File: config.mk
export PLATFORM = ihp-sg13g2
export DESIGN_NAME = hazard_stall_ctrl_flat
export DESIGN_NICKNAME = d
export VERILOG_FILES = /design/src/rtl/hazard_stall_ctrl_if.sv /design/src/rtl/hazard_stall_ctrl.sv /design/src/flat_wrapper.sv
export SDC_FILE = /design/constraint.sdc
export NUM_CORES = 1
export LEC_CHECK = 0
export ABC_AREA = 0
export BUFFER_PORTS_ARGS = -buffer_cell sg13g2_buf_2
export CAP_MARGIN = 20
export CORE_ASPECT_RATIO = 0.75
export CORE_MARGIN = 22
export CORE_UTILIZATION = 25
export CTS_CLUSTER_SIZE = 4
export DETAILED_ROUTE_END_ITERATION = 12
export PLACE_DENSITY = 0.53
export SLEW_MARGIN = 25
export SYNTH_ARGS = -nofsm -noshare
export SYNTH_HDL_FRONTEND = slang
export SYNTH_SLANG_ARGS = --single-unit
export TNS_END_PERCENT = 5
File: constraint.sdc
create_clock -name clk -period 3.3 [get_ports clk]
set_clock_uncertainty 0.15 [all_clocks]
set_input_delay 0.66 -clock clk [delete_from_list [all_inputs] [get_ports clk]]
set_output_delay 0.66 -clock clk [all_outputs]
set_load 0.005 [all_outputs]
File: src/rtl/hazard_stall_ctrl_if.sv
// Decode-side bundle between ID and hazard_stall_ctrl: ID operand/destination info in, stall/bubble/forward/halt out.
interface hazard_stall_ctrl_if #(
  parameter int REG_W = 3,
  parameter int CNT_W = 16
);
  logic             id_valid;
  logic             id_wr_en;
  logic             id_is_load;
  logic             id_is_halt;
  logic [REG_W-1:0] id_rd;
  logic [REG_W-1:0] id_rs_a;
  logic             id_use_a;
  logic [REG_W-1:0] id_rs_b;
  logic             id_use_b;
  logic             ex_flush;
  logic             stall;
  logic             ex_bubble;
  logic [1:0]       fwd_a_sel;
  logic [1:0]       fwd_b_sel;
  logic             halted;
  logic [CNT_W-1:0] stall_cnt;
  logic [CNT_W-1:0] fwd_cnt;

  modport master (
    output id_valid, id_wr_en, id_is_load, id_is_halt, id_rd,
           id_rs_a, id_use_a, id_rs_b, id_use_b, ex_flush,
    input  stall, ex_bubble, fwd_a_sel, fwd_b_sel, halted, stall_cnt, fwd_cnt
  );

  modport slave (
    input  id_valid, id_wr_en, id_is_load, id_is_halt, id_rd,
           id_rs_a, id_use_a, id_rs_b, id_use_b, ex_flush,
    output stall, ex_bubble, fwd_a_sel, fwd_b_sel, halted, stall_cnt, fwd_cnt
  );
endinterface

File: src/rtl/hazard_stall_ctrl.sv
// hazard_stall_ctrl: EX/MEM destination tracker producing forward selects, load-use stalls, flush bubbles and HLT drain.
// Optional macro HAZARD_PERF_CNT_EN adds saturating stall/forward performance counters.
module hazard_stall_ctrl #(
  parameter int REG_W = 3,
  parameter int CNT_W = 16
) (
  input logic                clk,
  input logic                rst_n,
  hazard_stall_ctrl_if.slave bus
);

  typedef struct packed {
    logic             v;
    logic             wr;
    logic             ld;
    logic             hlt;
    logic [REG_W-1:0] rd;
  } slot_t;

  typedef enum logic [1:0] {
    ST_RUN    = 2'b00,
    ST_DRAIN  = 2'b01,
    ST_HALTED = 2'b10
  } state_t;

  localparam slot_t SLOT_EMPTY = {(REG_W + 4){1'b0}};

  slot_t      ex_r;
  slot_t      mem_r;
  slot_t      id_entry_s;
  slot_t      ex_next_s;
  state_t     state_r;
  logic       halted_r;
  logic       dep_ex_a_s;
  logic       dep_ex_b_s;
  logic       dep_mem_a_s;
  logic       dep_mem_b_s;
  logic       load_use_s;
  logic       stall_s;
  logic       ex_bubble_s;
  logic [1:0] fwd_a_s;
  logic [1:0] fwd_b_s;

  function automatic logic dep_f(input logic valid, input logic use_op,
                                 input logic [REG_W-1:0] rs, input slot_t s);
    return valid & use_op & s.v & s.wr & (s.rd == rs);
  endfunction

  // Nearest non-load producer wins; load results only exist at WB and are never forwarded.
  function automatic logic [1:0] fwd_f(input logic dep_ex, input logic dep_mem,
                                       input slot_t ex, input slot_t mem);
    logic [1:0] sel;
    if (dep_ex && !ex.ld) begin
      sel = 2'b01;
    end else if (dep_mem && !mem.ld) begin
      sel = 2'b10;
    end else begin
      sel = 2'b00;
    end
    return sel;
  endfunction

  // Dependency check, forward selects, stall/bubble decision and next EX slot contents.
  always_comb begin
    stall_s     = 1'b1;
    dep_ex_a_s  = dep_f(bus.id_valid, bus.id_use_a, bus.id_rs_a, ex_r);
    dep_ex_b_s  = dep_f(bus.id_valid, bus.id_use_b, bus.id_rs_b, ex_r);
    dep_mem_a_s = dep_f(bus.id_valid, bus.id_use_a, bus.id_rs_a, mem_r);
    dep_mem_b_s = dep_f(bus.id_valid, bus.id_use_b, bus.id_rs_b, mem_r);
    fwd_a_s     = fwd_f(dep_ex_a_s, dep_mem_a_s, ex_r, mem_r);
    fwd_b_s     = fwd_f(dep_ex_b_s, dep_mem_b_s, ex_r, mem_r);
    load_use_s  = (ex_r.ld & (dep_ex_a_s | dep_ex_b_s)) |
                  (mem_r.ld & (dep_mem_a_s | dep_mem_b_s));
    case (state_r)
      ST_RUN:    stall_s = ~bus.ex_flush & load_use_s;
      ST_DRAIN:  stall_s = ~bus.ex_flush;
      ST_HALTED: stall_s = 1'b1;
      default:   stall_s = 1'b1;
    endcase
    ex_bubble_s   = ~rst_n | stall_s | bus.ex_flush | (state_r != ST_RUN);
    id_entry_s.v   = bus.id_valid & ~stall_s & ~bus.ex_flush;
    id_entry_s.wr  = bus.id_wr_en;
    id_entry_s.ld  = bus.id_is_load;
    id_entry_s.hlt = bus.id_is_halt;
    id_entry_s.rd  = bus.id_rd;
    if (ex_bubble_s) begin
      ex_next_s = SLOT_EMPTY;
    end else begin
      ex_next_s = id_entry_s;
    end
  end

  // Tracker shift: ID entry (or bubble) into EX, EX into MEM.
  always_ff @(posedge clk or negedge rst_n) begin
    if (!rst_n) begin
      ex_r  <= SLOT_EMPTY;
      mem_r <= SLOT_EMPTY;
    end else begin
      ex_r  <= ex_next_s;
      mem_r <= ex_r;
    end
  end

  // HLT drain sequencing; HALTED is left only through reset.
  always_ff @(posedge clk or negedge rst_n) begin
    if (!rst_n) begin
      state_r  <= ST_RUN;
      halted_r <= 1'b0;
    end else begin
      case (state_r)
        ST_RUN: begin
          halted_r <= 1'b0;
          if (bus.id_valid && bus.id_is_halt && !stall_s && !bus.ex_flush) begin
            state_r <= ST_DRAIN;
          end else begin
            state_r <= ST_RUN;
          end
        end
        ST_DRAIN: begin
          if (bus.ex_flush) begin
            state_r  <= ST_RUN;
            halted_r <= 1'b0;
          end else if (!ex_r.v && mem_r.v && mem_r.hlt) begin
            state_r  <= ST_HALTED;
            halted_r <= 1'b1;
          end else begin
            state_r  <= ST_DRAIN;
            halted_r <= 1'b0;
          end
        end
        ST_HALTED: begin
          state_r  <= ST_HALTED;
          halted_r <= 1'b1;
        end
        default: begin
          state_r  <= ST_RUN;
          halted_r <= 1'b0;
        end
      endcase
    end
  end

`ifdef HAZARD_PERF_CNT_EN
  logic [CNT_W-1:0] stall_cnt_r;
  logic [CNT_W-1:0] fwd_cnt_r;

  // Saturating load-use stall and forwarding-activity counters.
  always_ff @(posedge clk or negedge rst_n) begin
    if (!rst_n) begin
      stall_cnt_r <= {CNT_W{1'b0}};
      fwd_cnt_r   <= {CNT_W{1'b0}};
    end else begin
      if (stall_s && (state_r == ST_RUN) && (stall_cnt_r != {CNT_W{1'b1}})) begin
        stall_cnt_r <= stall_cnt_r + {{(CNT_W-1){1'b0}}, 1'b1};
      end else begin
        stall_cnt_r <= stall_cnt_r;
      end
      if (((fwd_a_s | fwd_b_s) != 2'b00) && (fwd_cnt_r != {CNT_W{1'b1}})) begin
        fwd_cnt_r <= fwd_cnt_r + {{(CNT_W-1){1'b0}}, 1'b1};
      end else begin
        fwd_cnt_r <= fwd_cnt_r;
      end
    end
  end

  assign bus.stall_cnt = stall_cnt_r;
  assign bus.fwd_cnt   = fwd_cnt_r;
`else
  assign bus.stall_cnt = {CNT_W{1'b0}};
  assign bus.fwd_cnt   = {CNT_W{1'b0}};
`endif

  assign bus.stall     = stall_s;
  assign bus.ex_bubble = ex_bubble_s;
  assign bus.fwd_a_sel = fwd_a_s;
  assign bus.fwd_b_sel = fwd_b_s;
  assign bus.halted    = halted_r;

endmodule

File: src/flat_wrapper.sv
// flat-port wrapper written by rule: the top's interface ports become plain ports
module hazard_stall_ctrl_flat 
#(
  parameter int REG_W = 3,
  parameter int CNT_W = 16
)
  (clk, rst_n, bus_id_valid, bus_id_wr_en, bus_id_is_load, bus_id_is_halt, bus_id_rd, bus_id_rs_a, bus_id_use_a, bus_id_rs_b, bus_id_use_b, bus_ex_flush, bus_stall, bus_ex_bubble, bus_fwd_a_sel, bus_fwd_b_sel, bus_halted, bus_stall_cnt, bus_fwd_cnt);
  hazard_stall_ctrl_if #(.REG_W(REG_W), .CNT_W(CNT_W)) bus_i ();
  input logic clk;
  input logic rst_n;
  input wire logic [$bits(bus_i.id_valid)-1:0] bus_id_valid;
  input wire logic [$bits(bus_i.id_wr_en)-1:0] bus_id_wr_en;
  input wire logic [$bits(bus_i.id_is_load)-1:0] bus_id_is_load;
  input wire logic [$bits(bus_i.id_is_halt)-1:0] bus_id_is_halt;
  input wire logic [$bits(bus_i.id_rd)-1:0] bus_id_rd;
  input wire logic [$bits(bus_i.id_rs_a)-1:0] bus_id_rs_a;
  input wire logic [$bits(bus_i.id_use_a)-1:0] bus_id_use_a;
  input wire logic [$bits(bus_i.id_rs_b)-1:0] bus_id_rs_b;
  input wire logic [$bits(bus_i.id_use_b)-1:0] bus_id_use_b;
  input wire logic [$bits(bus_i.ex_flush)-1:0] bus_ex_flush;
  output wire logic [$bits(bus_i.stall)-1:0] bus_stall;
  output wire logic [$bits(bus_i.ex_bubble)-1:0] bus_ex_bubble;
  output wire logic [$bits(bus_i.fwd_a_sel)-1:0] bus_fwd_a_sel;
  output wire logic [$bits(bus_i.fwd_b_sel)-1:0] bus_fwd_b_sel;
  output wire logic [$bits(bus_i.halted)-1:0] bus_halted;
  output wire logic [$bits(bus_i.stall_cnt)-1:0] bus_stall_cnt;
  output wire logic [$bits(bus_i.fwd_cnt)-1:0] bus_fwd_cnt;
  assign bus_i.id_valid = bus_id_valid;
  assign bus_i.id_wr_en = bus_id_wr_en;
  assign bus_i.id_is_load = bus_id_is_load;
  assign bus_i.id_is_halt = bus_id_is_halt;
  assign bus_i.id_rd = bus_id_rd;
  assign bus_i.id_rs_a = bus_id_rs_a;
  assign bus_i.id_use_a = bus_id_use_a;
  assign bus_i.id_rs_b = bus_id_rs_b;
  assign bus_i.id_use_b = bus_id_use_b;
  assign bus_i.ex_flush = bus_ex_flush;
  assign bus_stall = bus_i.stall;
  assign bus_ex_bubble = bus_i.ex_bubble;
  assign bus_fwd_a_sel = bus_i.fwd_a_sel;
  assign bus_fwd_b_sel = bus_i.fwd_b_sel;
  assign bus_halted = bus_i.halted;
  assign bus_stall_cnt = bus_i.stall_cnt;
  assign bus_fwd_cnt = bus_i.fwd_cnt;
  hazard_stall_ctrl #(.REG_W(REG_W), .CNT_W(CNT_W)) u_core (.clk(clk), .rst_n(rst_n), .bus(bus_i));
endmodule
**After elaboration in Yosys (flattened, before gate mapping)**

Index checks and enable logic that the tools add are counted.

- Register bits after elaboration: 17
- Output and inout bits: 39
- Input port bits: 18

- Reductions and logical operators: 16
- Bitwise logic cells: 28
- Mux-type cells: 13
- Equality and inequality tests: 6

Operator list:

| kind | number |
|---|---|
| AND 1 bit | 19 |
| equality test 3 bit | 4 |
| 2-to-1 mux 2 bit | 6 |
| logical AND 1 bit | 9 |
| 2-to-1 mux 7 bit | 1 |
| bitwise OR 1 bit | 6 |
| case mux 2 bit (3 select lines) | 1 |
| logical NOT 1 bit | 5 |
| case mux 1 bit (2 select lines) | 2 |
| 2-to-1 mux 1 bit | 3 |
| NOT 1 bit | 3 |
| equality test 2 x 1 -> 1 bit, second input constant | 1 |
| equality test 2 bit, second input constant | 1 |
| logical NOT 2 bit | 1 |
| nonzero test 2 bit | 1 |

**Depth between registers and ports, before layout**

Gate-level depths: netlist (run 1).

- Word-level depth: 14
- Mapped depth: 5

**Least setup slack after synthesis (run 1)**

OpenSTA, ideal clock, no wires.

- Path type: input to output
- Start: input port bus_id_use_a
- End: output port bus_stall
- Cell stages on the path: 5
- Data required time: 2.490 ns
- Buffers on the path: 0
- Arrival time: 1.211 ns
- Path slack: 1.279 ns
- Cells stage by stage: and4_1 > nand4_1 > a21oi_2 > nor3_1 > o21ai_1

- Cells in the longest elaborated chain, start to end: 9

RTL lines:

| what | line | text |
|---|---|---|
| from (decl) | flat_wrapper.sv:17 | `input wire logic [$bits(bus_i.id_use_a)-1:0] bus_id_use_a;` |
| AND 1 bit * | hazard_stall_ctrl.sv:46 | `return valid & use_op & s.v & s.wr & (s.rd == rs);` |
| AND 1 bit (3 in a row) | hazard_stall_ctrl.sv:46 |  |
| bitwise OR 1 bit, on equally long branches | hazard_stall_ctrl.sv:72, hazard_stall_ctrl.sv:73 |  |
| AND 1 bit, on equally long branches | hazard_stall_ctrl.sv:72, hazard_stall_ctrl.sv:73 |  |
| bitwise OR 1 bit * | hazard_stall_ctrl.sv:72 | `load_use_s = (ex_r.ld & (dep_ex_a_s \| dep_ex_b_s)) \|` |
| AND 1 bit * | hazard_stall_ctrl.sv:75 | `ST_RUN: stall_s = ~bus.ex_flush & load_use_s;` |
| case mux 1 bit (2 select lines) * | hazard_stall_ctrl.sv:74 | `case (state_r)` |
| to (decl) | flat_wrapper.sv:21 | `output wire logic [$bits(bus_i.stall)-1:0] bus_stall;` |

Every way passes the cells marked *; elsewhere a longest branch is shown, timed or not.

**Worst setup path after layout (run 1)**

- Start: input port bus_id_valid
- End: output port bus_stall

- Cells in the longest elaborated chain, start to end: 9

RTL lines:

| what | line | text |
|---|---|---|
| from (decl) | flat_wrapper.sv:11 | `input wire logic [$bits(bus_i.id_valid)-1:0] bus_id_valid;` |
| AND 1 bit (4 in a row) | hazard_stall_ctrl.sv:46 |  |
| bitwise OR 1 bit, on equally long branches | hazard_stall_ctrl.sv:72, hazard_stall_ctrl.sv:73 |  |
| AND 1 bit, on equally long branches | hazard_stall_ctrl.sv:72, hazard_stall_ctrl.sv:73 |  |
| bitwise OR 1 bit * | hazard_stall_ctrl.sv:72 |  |
| AND 1 bit * | hazard_stall_ctrl.sv:75 |  |
| case mux 1 bit (2 select lines) * | hazard_stall_ctrl.sv:74 |  |

Marked as above.

==> results of run 1 <==
-- state kept, by name (all words and copies together) (netlist names) --
name            cells
u_core.ex_r         7
u_core.mem_r        7
u_core.state_r      2
-- cell type report --
cell class                 instances  area [sq um]  area share [%]
timing repair buffer              26           232            12.4
multi-input combinational         45           528            28.2
clock buffer                       5          72.6            3.88
tie                               32           232            12.4
sequential                        16           784            41.9
inverter                           4          21.8            1.16
-- how the worst min path moves through the flow --
stage / start / endpoint / slack [ns]
finish: u_core.ex_r[3] / u_core.mem_r[3] / 0.04
global route: u_core.ex_r[3] / u_core.mem_r[3] / 0.05
CTS: u_core.ex_r[3] / u_core.mem_r[3] / 0.04
detailed placement: u_core.ex_r[3] / u_core.mem_r[3] / 0.03
global placement: u_core.ex_r[3] / u_core.mem_r[3] / 0.04
floorplan: u_core.ex_r[3] / u_core.mem_r[3] / 0.03
-- kinds of logic (layout without fill, tap and decap cells) --
family          count (synthesis)  count (layout)
buf+inv                        36              35
simple gates                   28              28
flops                          16              16
xor+xnor                       12              12
compound gates                  5               5
other cells                     1              32
-- critical path, cell delays in order --
cell and delay [ns]:
buf_2 0.09, and4_1 0.15, nand4_1 0.18, a21oi_2 0.13, nor3_1 0.09, o21ai_1 0.10, buf_2 0.10
-- power by group through the flow --
| stage | Sequential, uW | Clock (uW) | Combinational, uW |
|---|---|---|---|
| 3_3_place_gp | 281 | 0 | 31.4 |
| 3_5_place_dp | 281 | 0 | 32.2 |
| 6_report | 278 | 99.2 | 34.0 |
| 4_1_cts | 279 | 102 | 32.3 |
| 5_1_grt | 279 | 112 | 38.4 |
| 2_1_floorplan | 280 | 0 | 23.4 |
-- per-stage QoR --
stage	cells	worst slack (ns)	power [uW]	utilization [%]
after floorplan	129	1.28	304	-
after global placement	123	1.02	313	30.7
after detailed placement	123	1.01	313	30.7
after CTS	128	1.00	413	31.9
after global routing	128	0.923	429	31.9
final	128	1.00	412	31.9
-- cells in the final DEF, fill, tap and decap left out --
cell type / instances
buf_2: 24
nor3_1: 3
inv_1: 4
dfrbpq_1: 16
and3_1: 1
nor2_1: 3
nor2b_1: 1
nand2b_1: 1
buf_4: 5
and4_1: 4
a21oi_2: 2
a21o_1: 1
xnor2_1: 12
nor4_2: 1
tielo: 32
nand3b_1: 1
and2_1: 7
nand4_1: 4
o21ai_1: 2
nand2_1: 2
buf_1: 2
-- per-layer routing --
layer   vias to the layer above  track usage [%]  part of all wire (%)
Metal5                        -                0                     0
Metal4                        0                0                   1.0
Metal3                        9             5.04                    45
Metal2                      271             8.35                    54
Metal1                      333                -                     -
==> results.md, run 1 <==
* Outcome: complete, no violations
* Final setup TNS at 0 ns
* Worst setup EP type: primary output
* Clock share of power at between 20% and 30%
* Netlist cell types at 19
* Tmin final at approximately 2.3 ns
* Worst-Skew Late Latency at about 0.18 ns
* Slew headroom at between 80 and 90%
* All-layer global routing usage at around 3.2%
* FF+latch count, synth at 16
* Sequential share of power at about two thirds
* Via Count at 613
* Reg-to-reg startpoint: u_core.ex_r[0]
* Most frequent cell after synthesis: buf_1
* Starting density of the core at 26.8%
* Gr ovfl total at 0
* Die Area at 15300 sq um
* Dpl hpwl at between 3000 and 4000 um
* First-pass GRT wire length at between 4000 and 5000 um
* CTS Hold Bufs at 0
* Drt drc at 0
* Drt total wl at approximately 3600 um
* Clock Path Buffers at 2
* Logic pwr share at under 10%
* Final hold viol count at 0
* PortBufs at 24
* Crit path to: bus_stall
* Synthesized instance count at slightly below 100
* Core Rows at 17
* ANT cells at 0
* Max Cap Viol at 0
* Sequential area share after synthesis at between 40 and 50%
* Core ar. at approximately 6000 sq um
* Main combinational cell family by area after synthesis: simple AND/OR/NAND/NOR gates
* Post-CTS setup repair buffer count at 0
* Power Density at between 200 and 250 nW/um^2
* Fraction of layout cells with a size suffix above 1 at around 25%
* Worst vdd ir at ~1.3 mV
* Post-synthesis simple-gate area fraction at between 10% and 20%
* CP startpoint: bus_id_valid
* Crit Path Class: input port to primary output
* Worst EP arrival at 1.49 ns
* Worst EP required at ~2.5 ns
* Final setup vio count at 0
* Vias in the first global route at roughly 670
* Die width at between 100 and 150 um
* XOR/XNOR Fraction of Synth Area at between 10% and 20%
* Clock transition at path regs at 0.04 ns
* Sw Share at between 10% and 20%
* CTS buffer count at 5
* Compound-gate portion of the synthesized area at 3.81%
* Synth cell count leaders: buf_1 (32), dfrbpq_1 (16), xnor2_1 (12), and2_1 (7)
* Synth area leader: dfrbpq_1
* CTS tree: built
* # clock sinks at 16
* Post-route cell area at 1870 sq um
* Cell Area, Synth at approximately 1600 sq um
* Hold Crit Depth at 0
* Max FO, Critical Path at 6
* Metal3 wire length at between 1500 and 2000 um
* Initial DRT Pass Iterations at 4
* Period utilization at between 60% and 70%
* Die Ht at approximately 110 um
* Post-CTS Resized at 0
* N_taps at 0
* Layout fillers at 388
* GPL Wtd Cong at about 0.52
* Synth-to-Final Area Change at 18.9%
* Max-fanout violation count at 0
* Int Power at approximately 340 uW
* Largest net degree at the start of global routing at 9
* Ys Warns at 1
* Crit path launch type: input port
* Clk root buf: buf_4
* Metal4 WL at 36 um
* Fin. max-slew vios at 0
* RR Endpoint: u_core.ex_r[1]
* Hold WS at ~0.044 ns
* DR WL/cell at approximately 28 um
* Antenna Violating Nets Remaining at 0
* R2R depth at 5
* Hold WC Path Type: register to register
* Area share of the largest cell type after synthesis at around 50%
* Switching pwr at about 67 uW
* Most used DFF post-synth: dfrbpq_1
* RSZ-0062 raised after global routing: false
* H-tree levels at 2
* Leak at 0.256 uW
* Iteration-0 DRC Markers at 19
* Post-synthesis mux area share at 0%
* Via/cell ratio at ~4.8
* Initial antenna violation count at 0
* Wire length on Metal2 at about 1900 um
* Maximum clock frequency at around 440 MHz
* Mean Syn Cell Area at about 16 sq um
* R2R Setup Slk at ~2.1 ns
* Ports at 57
* Worst-margin pin slew at between 0.3 and 0.4 ns
* Placed cell area at about 1800 sq um
* Main area contributors after synthesis: dfrbpq_1 (50%), buf_1 (15%), xnor2_1 (11%)
* Fin nets at 148
(Power assumes the default switching activity.)
==> run 2: changes to the inputs <==
--- a/config.mk
+++ b/config.mk
@@ -5,7 +5,7 @@
 export SDC_FILE = /design/constraint.sdc
 export NUM_CORES = 1
 export LEC_CHECK = 0
-export ABC_AREA = 0
+export ABC_AREA = 1
 export BUFFER_PORTS_ARGS = -buffer_cell sg13g2_buf_2
 export CAP_MARGIN = 20
 export CORE_ASPECT_RATIO = 0.75
@@ -13,7 +13,7 @@
 export CORE_UTILIZATION = 25
 export CTS_CLUSTER_SIZE = 4
 export DETAILED_ROUTE_END_ITERATION = 12
-export PLACE_DENSITY = 0.53
+export PLACE_DENSITY = 0.51
 export SLEW_MARGIN = 25
 export SYNTH_ARGS = -nofsm -noshare
 export SYNTH_HDL_FRONTEND = slang
==> constraint.sdc (replaced) <==
create_clock -name clk -period 2.25 [get_ports clk]
set_clock_uncertainty 0.15 [all_clocks]
set_input_delay 0.45 -clock clk [delete_from_list [all_inputs] [get_ports clk]]
set_output_delay 0.45 -clock clk [all_outputs]
set_load 0.005 [all_outputs]
==> run 2 against run 1 <==
Area after synthesis up 11%. Hold slack better by 0.013 ns. Highest routed layer unchanged. Wire length down 0.42%. Clock-buffer cell count unchanged. Setup slack worse by 0.48 ns. Combinational power up 69%. Power up 48%. Final area up 9.2%. Non-clock buffer count up 1. Critical path depth up 3.
==> results.md, run 2 <==
* Power Density at between 200 and 300 nW/um^2
* Initial DRT Pass Iterations at 4
* DR WL/cell at ~24 um
* Main area contributors after synthesis: dfrbpq_1 (45%), buf_1 (13%), nand2_2 (9.9%)
* Ys Warns at 1
* Post-layout util at 29.5%
* Post-CTS setup repair buffer count at 0
* Synth area leader: dfrbpq_1
* Worst-Skew Late Latency at ~0.18 ns
* Via/cell ratio at approximately 4.5
* GPL Wtd Cong at roughly 0.53
* RR Endpoint: u_core.ex_r[3]
* Mean Syn Cell Area at 15.0 sq um
* Netlist cell types at 20
* Worst EP required at ~1.7 ns
* Post-CTS Resized at 0
* Dpl hpwl at 3140 um
* Tmin final at between 1.5 and 2 ns
* Final setup TNS at 0 ns
* Reg-to-reg startpoint: u_core.ex_r[1]
* Fin nets at 167
* Final setup vio count at 0
* Fraction of layout cells with a size suffix above 1 at around 41%
* Vias in the first global route at 724
* N_taps at 0
* Fin. max-slew vios at 0
* Layout fillers at about 480
* Hold EP: u_core.mem_r[3]
* Max FO, Critical Path at 3
* Hold WC Path Type: register to register
* ANT cells at 0
* Largest net degree at the start of global routing at 9
* # clock sinks at 16
* Via Count at roughly 660
* Hold Crit Depth at 0
* Initial antenna violation count at 0
* Largest regs: u_core.ex_r (7), u_core.mem_r (7), u_core.state_r (2)
* Clk root buf: buf_4
* Iteration-0 DRC Markers at 21
* Core ar. at between 6000 and 7000 sq um
* Drt total wl at about 3500 um
* Maximum clock frequency at around 580 MHz
* All-layer global routing usage at ~3%
* Crit path launch type: input port
* Die width at roughly 140 um
* H-tree levels at 2
* Area share of the largest cell type after synthesis at 44.7%
* Dpl cells at between 100 and 150
* Hold Path Origin: u_core.ex_r[3]
* Fin cells at roughly 150
* FF+latch count, synth at 16
* Core Rows at 19
* Sequential area share after synthesis at around 45%
* Antenna Violating Nets Remaining at 0
* Worst vdd ir at around 2.3 mV
* Ports at 57
* PortBufs at 24
* Period utilization at 77.0%
* Final hold viol count at 0
* Max Cap Viol at 0
* Commonest non-fill, non-tap cell in the layout: tielo
* CTS buffer count at 5
* Worst EP arrival at 1.13 ns
* First-pass GRT wire length at approximately 5000 um
* RSZ-0062 raised after global routing: false
* Starting density of the core at between 20 and 30%
* Crit Path Class: input port to primary output
* Multi-input gate area at just under 700 sq um
* Most used DFF post-synth: dfrbpq_1
* Die Ht at between 100 and 150 um
* Synthesized instance count at 117
* Outcome: complete, no violations
* R2R depth at 10
* Most frequent cell after synthesis: buf_1
* Most frequent cells in the layout: tielo (32), buf_2 (24), nand2_2 (16), dfrbpq_1 (16), xor2_1 (12)
* Synth-to-Final Area Change at 16.6%
* Drt drc at 0
* Worst setup EP type: primary output
* R2R Setup Slk at between 0.9 and 1 ns
* Cell Area, Synth at 1750 sq um
* Gr ovfl total at 0
* Worst-margin pin slew at around 0.22 ns
* Leak at around 0.31 uW
* Clock Path Buffers at 2
* CTS tree: built
* Die Area at approximately 16000 sq um
* Clock transition at path regs at about 0.03 ns
* Slew headroom at around 90%
* Max-fanout violation count at 0
* Synth cell count leaders: buf_1 (32), dfrbpq_1 (16), nand2_2 (16), xor2_1 (12), nor2b_2 (7)
* Register Area at roughly 800 sq um
* CTS Hold Bufs at 0
## run 2: worst max-delay path by stage
stage / start / end / slack, ns
2_1_floorplan: bus_id_rs_b[2] / bus_ex_bubble / 0.65
3_3_place_gp: bus_id_rs_a[1] / bus_ex_bubble / 0.50
3_5_place_dp: bus_id_rs_a[1] / bus_ex_bubble / 0.49
4_1_cts: bus_id_rs_b[0] / bus_ex_bubble / 0.49
5_1_grt: bus_id_rs_a[0] / bus_ex_bubble / 0.44
6_report: bus_id_rs_a[1] / bus_ex_bubble / 0.52
## run 2: cell families (layout without fill, tap and decap cells)
group / count (synthesis) / count (layout) / share of synthesized area, %
other: 1 / 32 / 0.414
XOR/XNOR: 12 / 12 / 9.94
buffers and inverters: 39 / 38 / 16.4
AND/OR/NAND/NOR: 47 / 47 / 27.5
AO/OA/AOI/OAI: 2 / 2 / 1.04
flip-flops: 16 / 16 / 44.7
## run 2: layer usage
layer | routed length (um) | vias to the layer above | GRT usage, %
Metal3 | 1870 | 4 | 5.45
Metal4 | 10 | 0 | 0
Metal1 | - | 370 | -
Metal2 | 1670 | 284 | 6.64
Metal5 | 0 | - | 0
## run 2: where the power goes
| group | total (uW) | internal, uW | switching (uW) |
|---|---|---|---|
| clock network | 146 | 81.3 | 64.8 |
| registers | 406 | 400 | 5.51 |
| logic | 57.3 | 25.8 | 31.5 |
## run 2: critical path, stage by stage
cell	delay, ns
buf_2	0.07
xor2_1	0.14
nor2_2	0.06
nand2_2	0.04
nand2_2	0.05
nand2_2	0.03
nand2_2	0.05
nand2_2	0.04
nand3_1	0.09
buf_2	0.11
## run 2: cell type report
class | instances | share of cell area [%]
flip-flops and latches | 16 | 38.4
multi-input cells | 61 | 33.0
repair buffers | 27 | 11.7
tie cells | 32 | 11.4
clock buffers | 5 | 3.55
inverters | 6 | 1.95
## run 2: per-stage QoR
step | hold slack, ns | worst slack, ns | cell area [sq um] | total power [uW]
2_1_floorplan | 0.0336 | 0.653 | 1980 | 452
3_3_place_gp | 0.0367 | 0.499 | 1970 | 464
3_5_place_dp | 0.0455 | 0.493 | 1970 | 465
4_1_cts | 0.0572 | 0.489 | 2040 | 611
5_1_grt | 0.0672 | 0.440 | 2040 | 629
6_report | 0.0568 | 0.517 | 2040 | 609
==> run 3: changes to the inputs <==
==> constraint.sdc (replaced) <==
create_clock -name clk -period 1.7 [get_ports clk]
set_clock_uncertainty 0.15 [all_clocks]
set_input_delay 0.34 -clock clk [delete_from_list [all_inputs] [get_ports clk]]
set_output_delay 0.34 -clock clk [all_outputs]
set_load 0.005 [all_outputs]
==> run 3 against run 2 <==
Die area stayed put. Sequential power increased by 32%. Setup slack worse by 0.33 ns. Power increased by 32%. Hold slack lost 0.0094 ns. Cell count unchanged. Clock-buffer cell count is the same. Critical path type unchanged. Largest cell class unchanged.
==> results.md, run 3 (same netlist as run 2, synthesis figures left out) <==
* Outcome: complete, no violations
* Fraction of layout cells with a size suffix above 1 at roughly two fifths
* Final setup vio count at 0
* Final hold viol count at 0
* Clock transition at path regs at roughly 0.030 ns
* Metal4 WL at 0 um
* Worst EP required at approximately 1.2 ns
* Layout fillers at between 400 and 500
* Crit-path slowest cell: xor2_1
* Maximum clock frequency at around 660 MHz
* Max-fanout violation count at 0
* Antenna Violating Nets Remaining at 0
* Core ar. at 6930 sq um
* GPL Wtd Cong at 0.537
* Drt drc at 0
* Metal3 wire length at roughly 1900 um
* Initial antenna violation count at 0
* CTS Hold Bufs at 0
* Max FO, Critical Path at 3
* Worst-Skew Late Latency at between 0.15 and 0.2 ns
* Via/cell ratio at 4.37
* First-pass GRT wire length at 5180 um
* Most frequent cells in the layout: tielo (32), buf_2 (24), nand2_2 (16), dfrbpq_1 (16), xor2_1 (12)
* Critical Path, Cell by Cell: buf_2, xor2_1, nor2_2, nand2_2, nand2_2, nand2_2, nand2_2, nand2_2, nand3_1, buf_2
* CP top delay family: simple AND/OR/NAND/NOR gates
* Slew headroom at approximately nine tenths
* Final setup TNS at 0 ns
* Clk root buf: buf_4
* Fin. max-slew vios at 0
* Tmin final at 1.52 ns
* Worst EP arrival at a little over 1 ns
* Total power at a little over 800 uW
* Vias in the first global route at roughly 750
* # clock sinks at 16
* Worst-margin pin slew at about 0.22 ns
* ANT cells at 0
* Clock Path Buffers at 2
* Crit Path Class: input port to primary output
* Hold WC Path Type: register to register
* Dpl ws at about 0.17 ns
* Worst Path Buf+Inv at 2
* PortBufs at 24
* Synth-to-Final Area Change at 16.6%
* Die Area at 16400 sq um
* Die width at between 100 and 150 um
* Fin nets at 167
* Drt total wl at around 3500 um
* N_taps at 0
* Ports at 57
* CP max stage delay at approximately 0.13 ns
* H-tree levels at 2
* Via Count at ~640
* Largest regs: u_core.ex_r (7), u_core.mem_r (7), u_core.state_r (2)
* CTS tree: built
* All-layer global routing usage at slightly above 3%
* Starting density of the core at between 20% and 30%
* Largest net degree at the start of global routing at 9
* RSZ-0062 raised after global routing: false
* Die Ht at ~120 um
* Period utilization at 89.2%
* Max Cap Viol at 0
* Iteration-0 DRC Markers at 5
* Post-CTS Resized at 0
* Wire length on Metal2 at approximately 1600 um
* Worst setup EP type: primary output
* Core Rows at 19
* Post-CTS setup repair buffer count at 0
* Power Density at slightly below 400 nW/um^2
* DR WL/cell at about 24 um
* Final WS setup at about 0.18 ns
* Crit path launch type: input port
* Gr ovfl total at 0
* Worst vdd ir at 4.27 mV
* Leak at about 0.31 uW
* Dpl hpwl at 3150 um
* CP dominant cell by count: nand2_2
* Initial DRT Pass Iterations at 2
* CTS buffer count at 5
* Commonest non-fill, non-tap cell in the layout: tielo
-- run 3: cell counts in the layout (fill, tap and decap cells not counted) --
Identical to the previous run, type by type.
-- run 3: final timing paths --
path	start	end	slack, ns	depth (start not counted)
max reg2reg	u_core.mem_r[2]	u_core.ex_r[3]	0.43	10
max in group asynchronous	rst_n	u_core.mem_r[6]	0.93	2
min	u_core.ex_r[3]	u_core.mem_r[3]	0.05	0
max	bus_id_rs_a[1]	bus_ex_bubble	0.18	10
min reg2reg	u_core.ex_r[3]	u_core.mem_r[3]	0.05	0
min in group asynchronous	rst_n	u_core.mem_r[4]	0.19	1
-- run 3: per-stage QoR --
| stage | std cells | utilization (%) | area [sq um] | hold WS (ns) |
|---|---|---|---|---|
| detailed placement | 142 | 28.4 | 1970 | 0.0405 |
| finish | 147 | 29.5 | 2040 | 0.0474 |
| global placement | 142 | 28.4 | 1970 | 0.0354 |
| floorplan | 148 | - | 1980 | 0.0336 |
| CTS | 147 | 29.5 | 2040 | 0.0502 |
| global route | 147 | 29.5 | 2040 | 0.0541 |
-- run 3: layer usage --
| layer | up-vias | GRT usage [%] | share of wire (%) |
|---|---|---|---|
| Metal1 | 369 | - | - |
| Metal5 | - | 0 | 0 |
| Metal2 | 274 | 6.44 | 46 |
| Metal3 | 0 | 5.69 | 54 |
| Metal4 | 0 | 0 | 0 |
-- run 3: final cells by class --
class                      count  area, sq um  share of cell area (%)
clock buffer                   5         72.6                    3.55
tie                           32          232                    11.4
inverter                       6         39.9                    1.95
timing repair buffer          27          240                    11.7
multi-input combinational     61          675                    33.0
sequential                    16          784                    38.4
-- run 3: worst reg2reg max path: stages, from the launching register on --
cell      delay (ns)
dfrbpq_1        0.19
xor2_1          0.11
nor2_1          0.11
nand2_2         0.08
nand2_2         0.04
nand2_2         0.04
nand2_2         0.04
nand2_2         0.06
nand3_1         0.06
buf_1           0.21
nor2b_2         0.06
-- run 3: where the power goes --
| group | switching, uW | internal (uW) |
|---|---|---|
| Combinational | 41.3 | 34.1 |
| Clock | 84.7 | 108 |
| Sequential | 7.52 | 529 |
| Total | 134 | 671 |
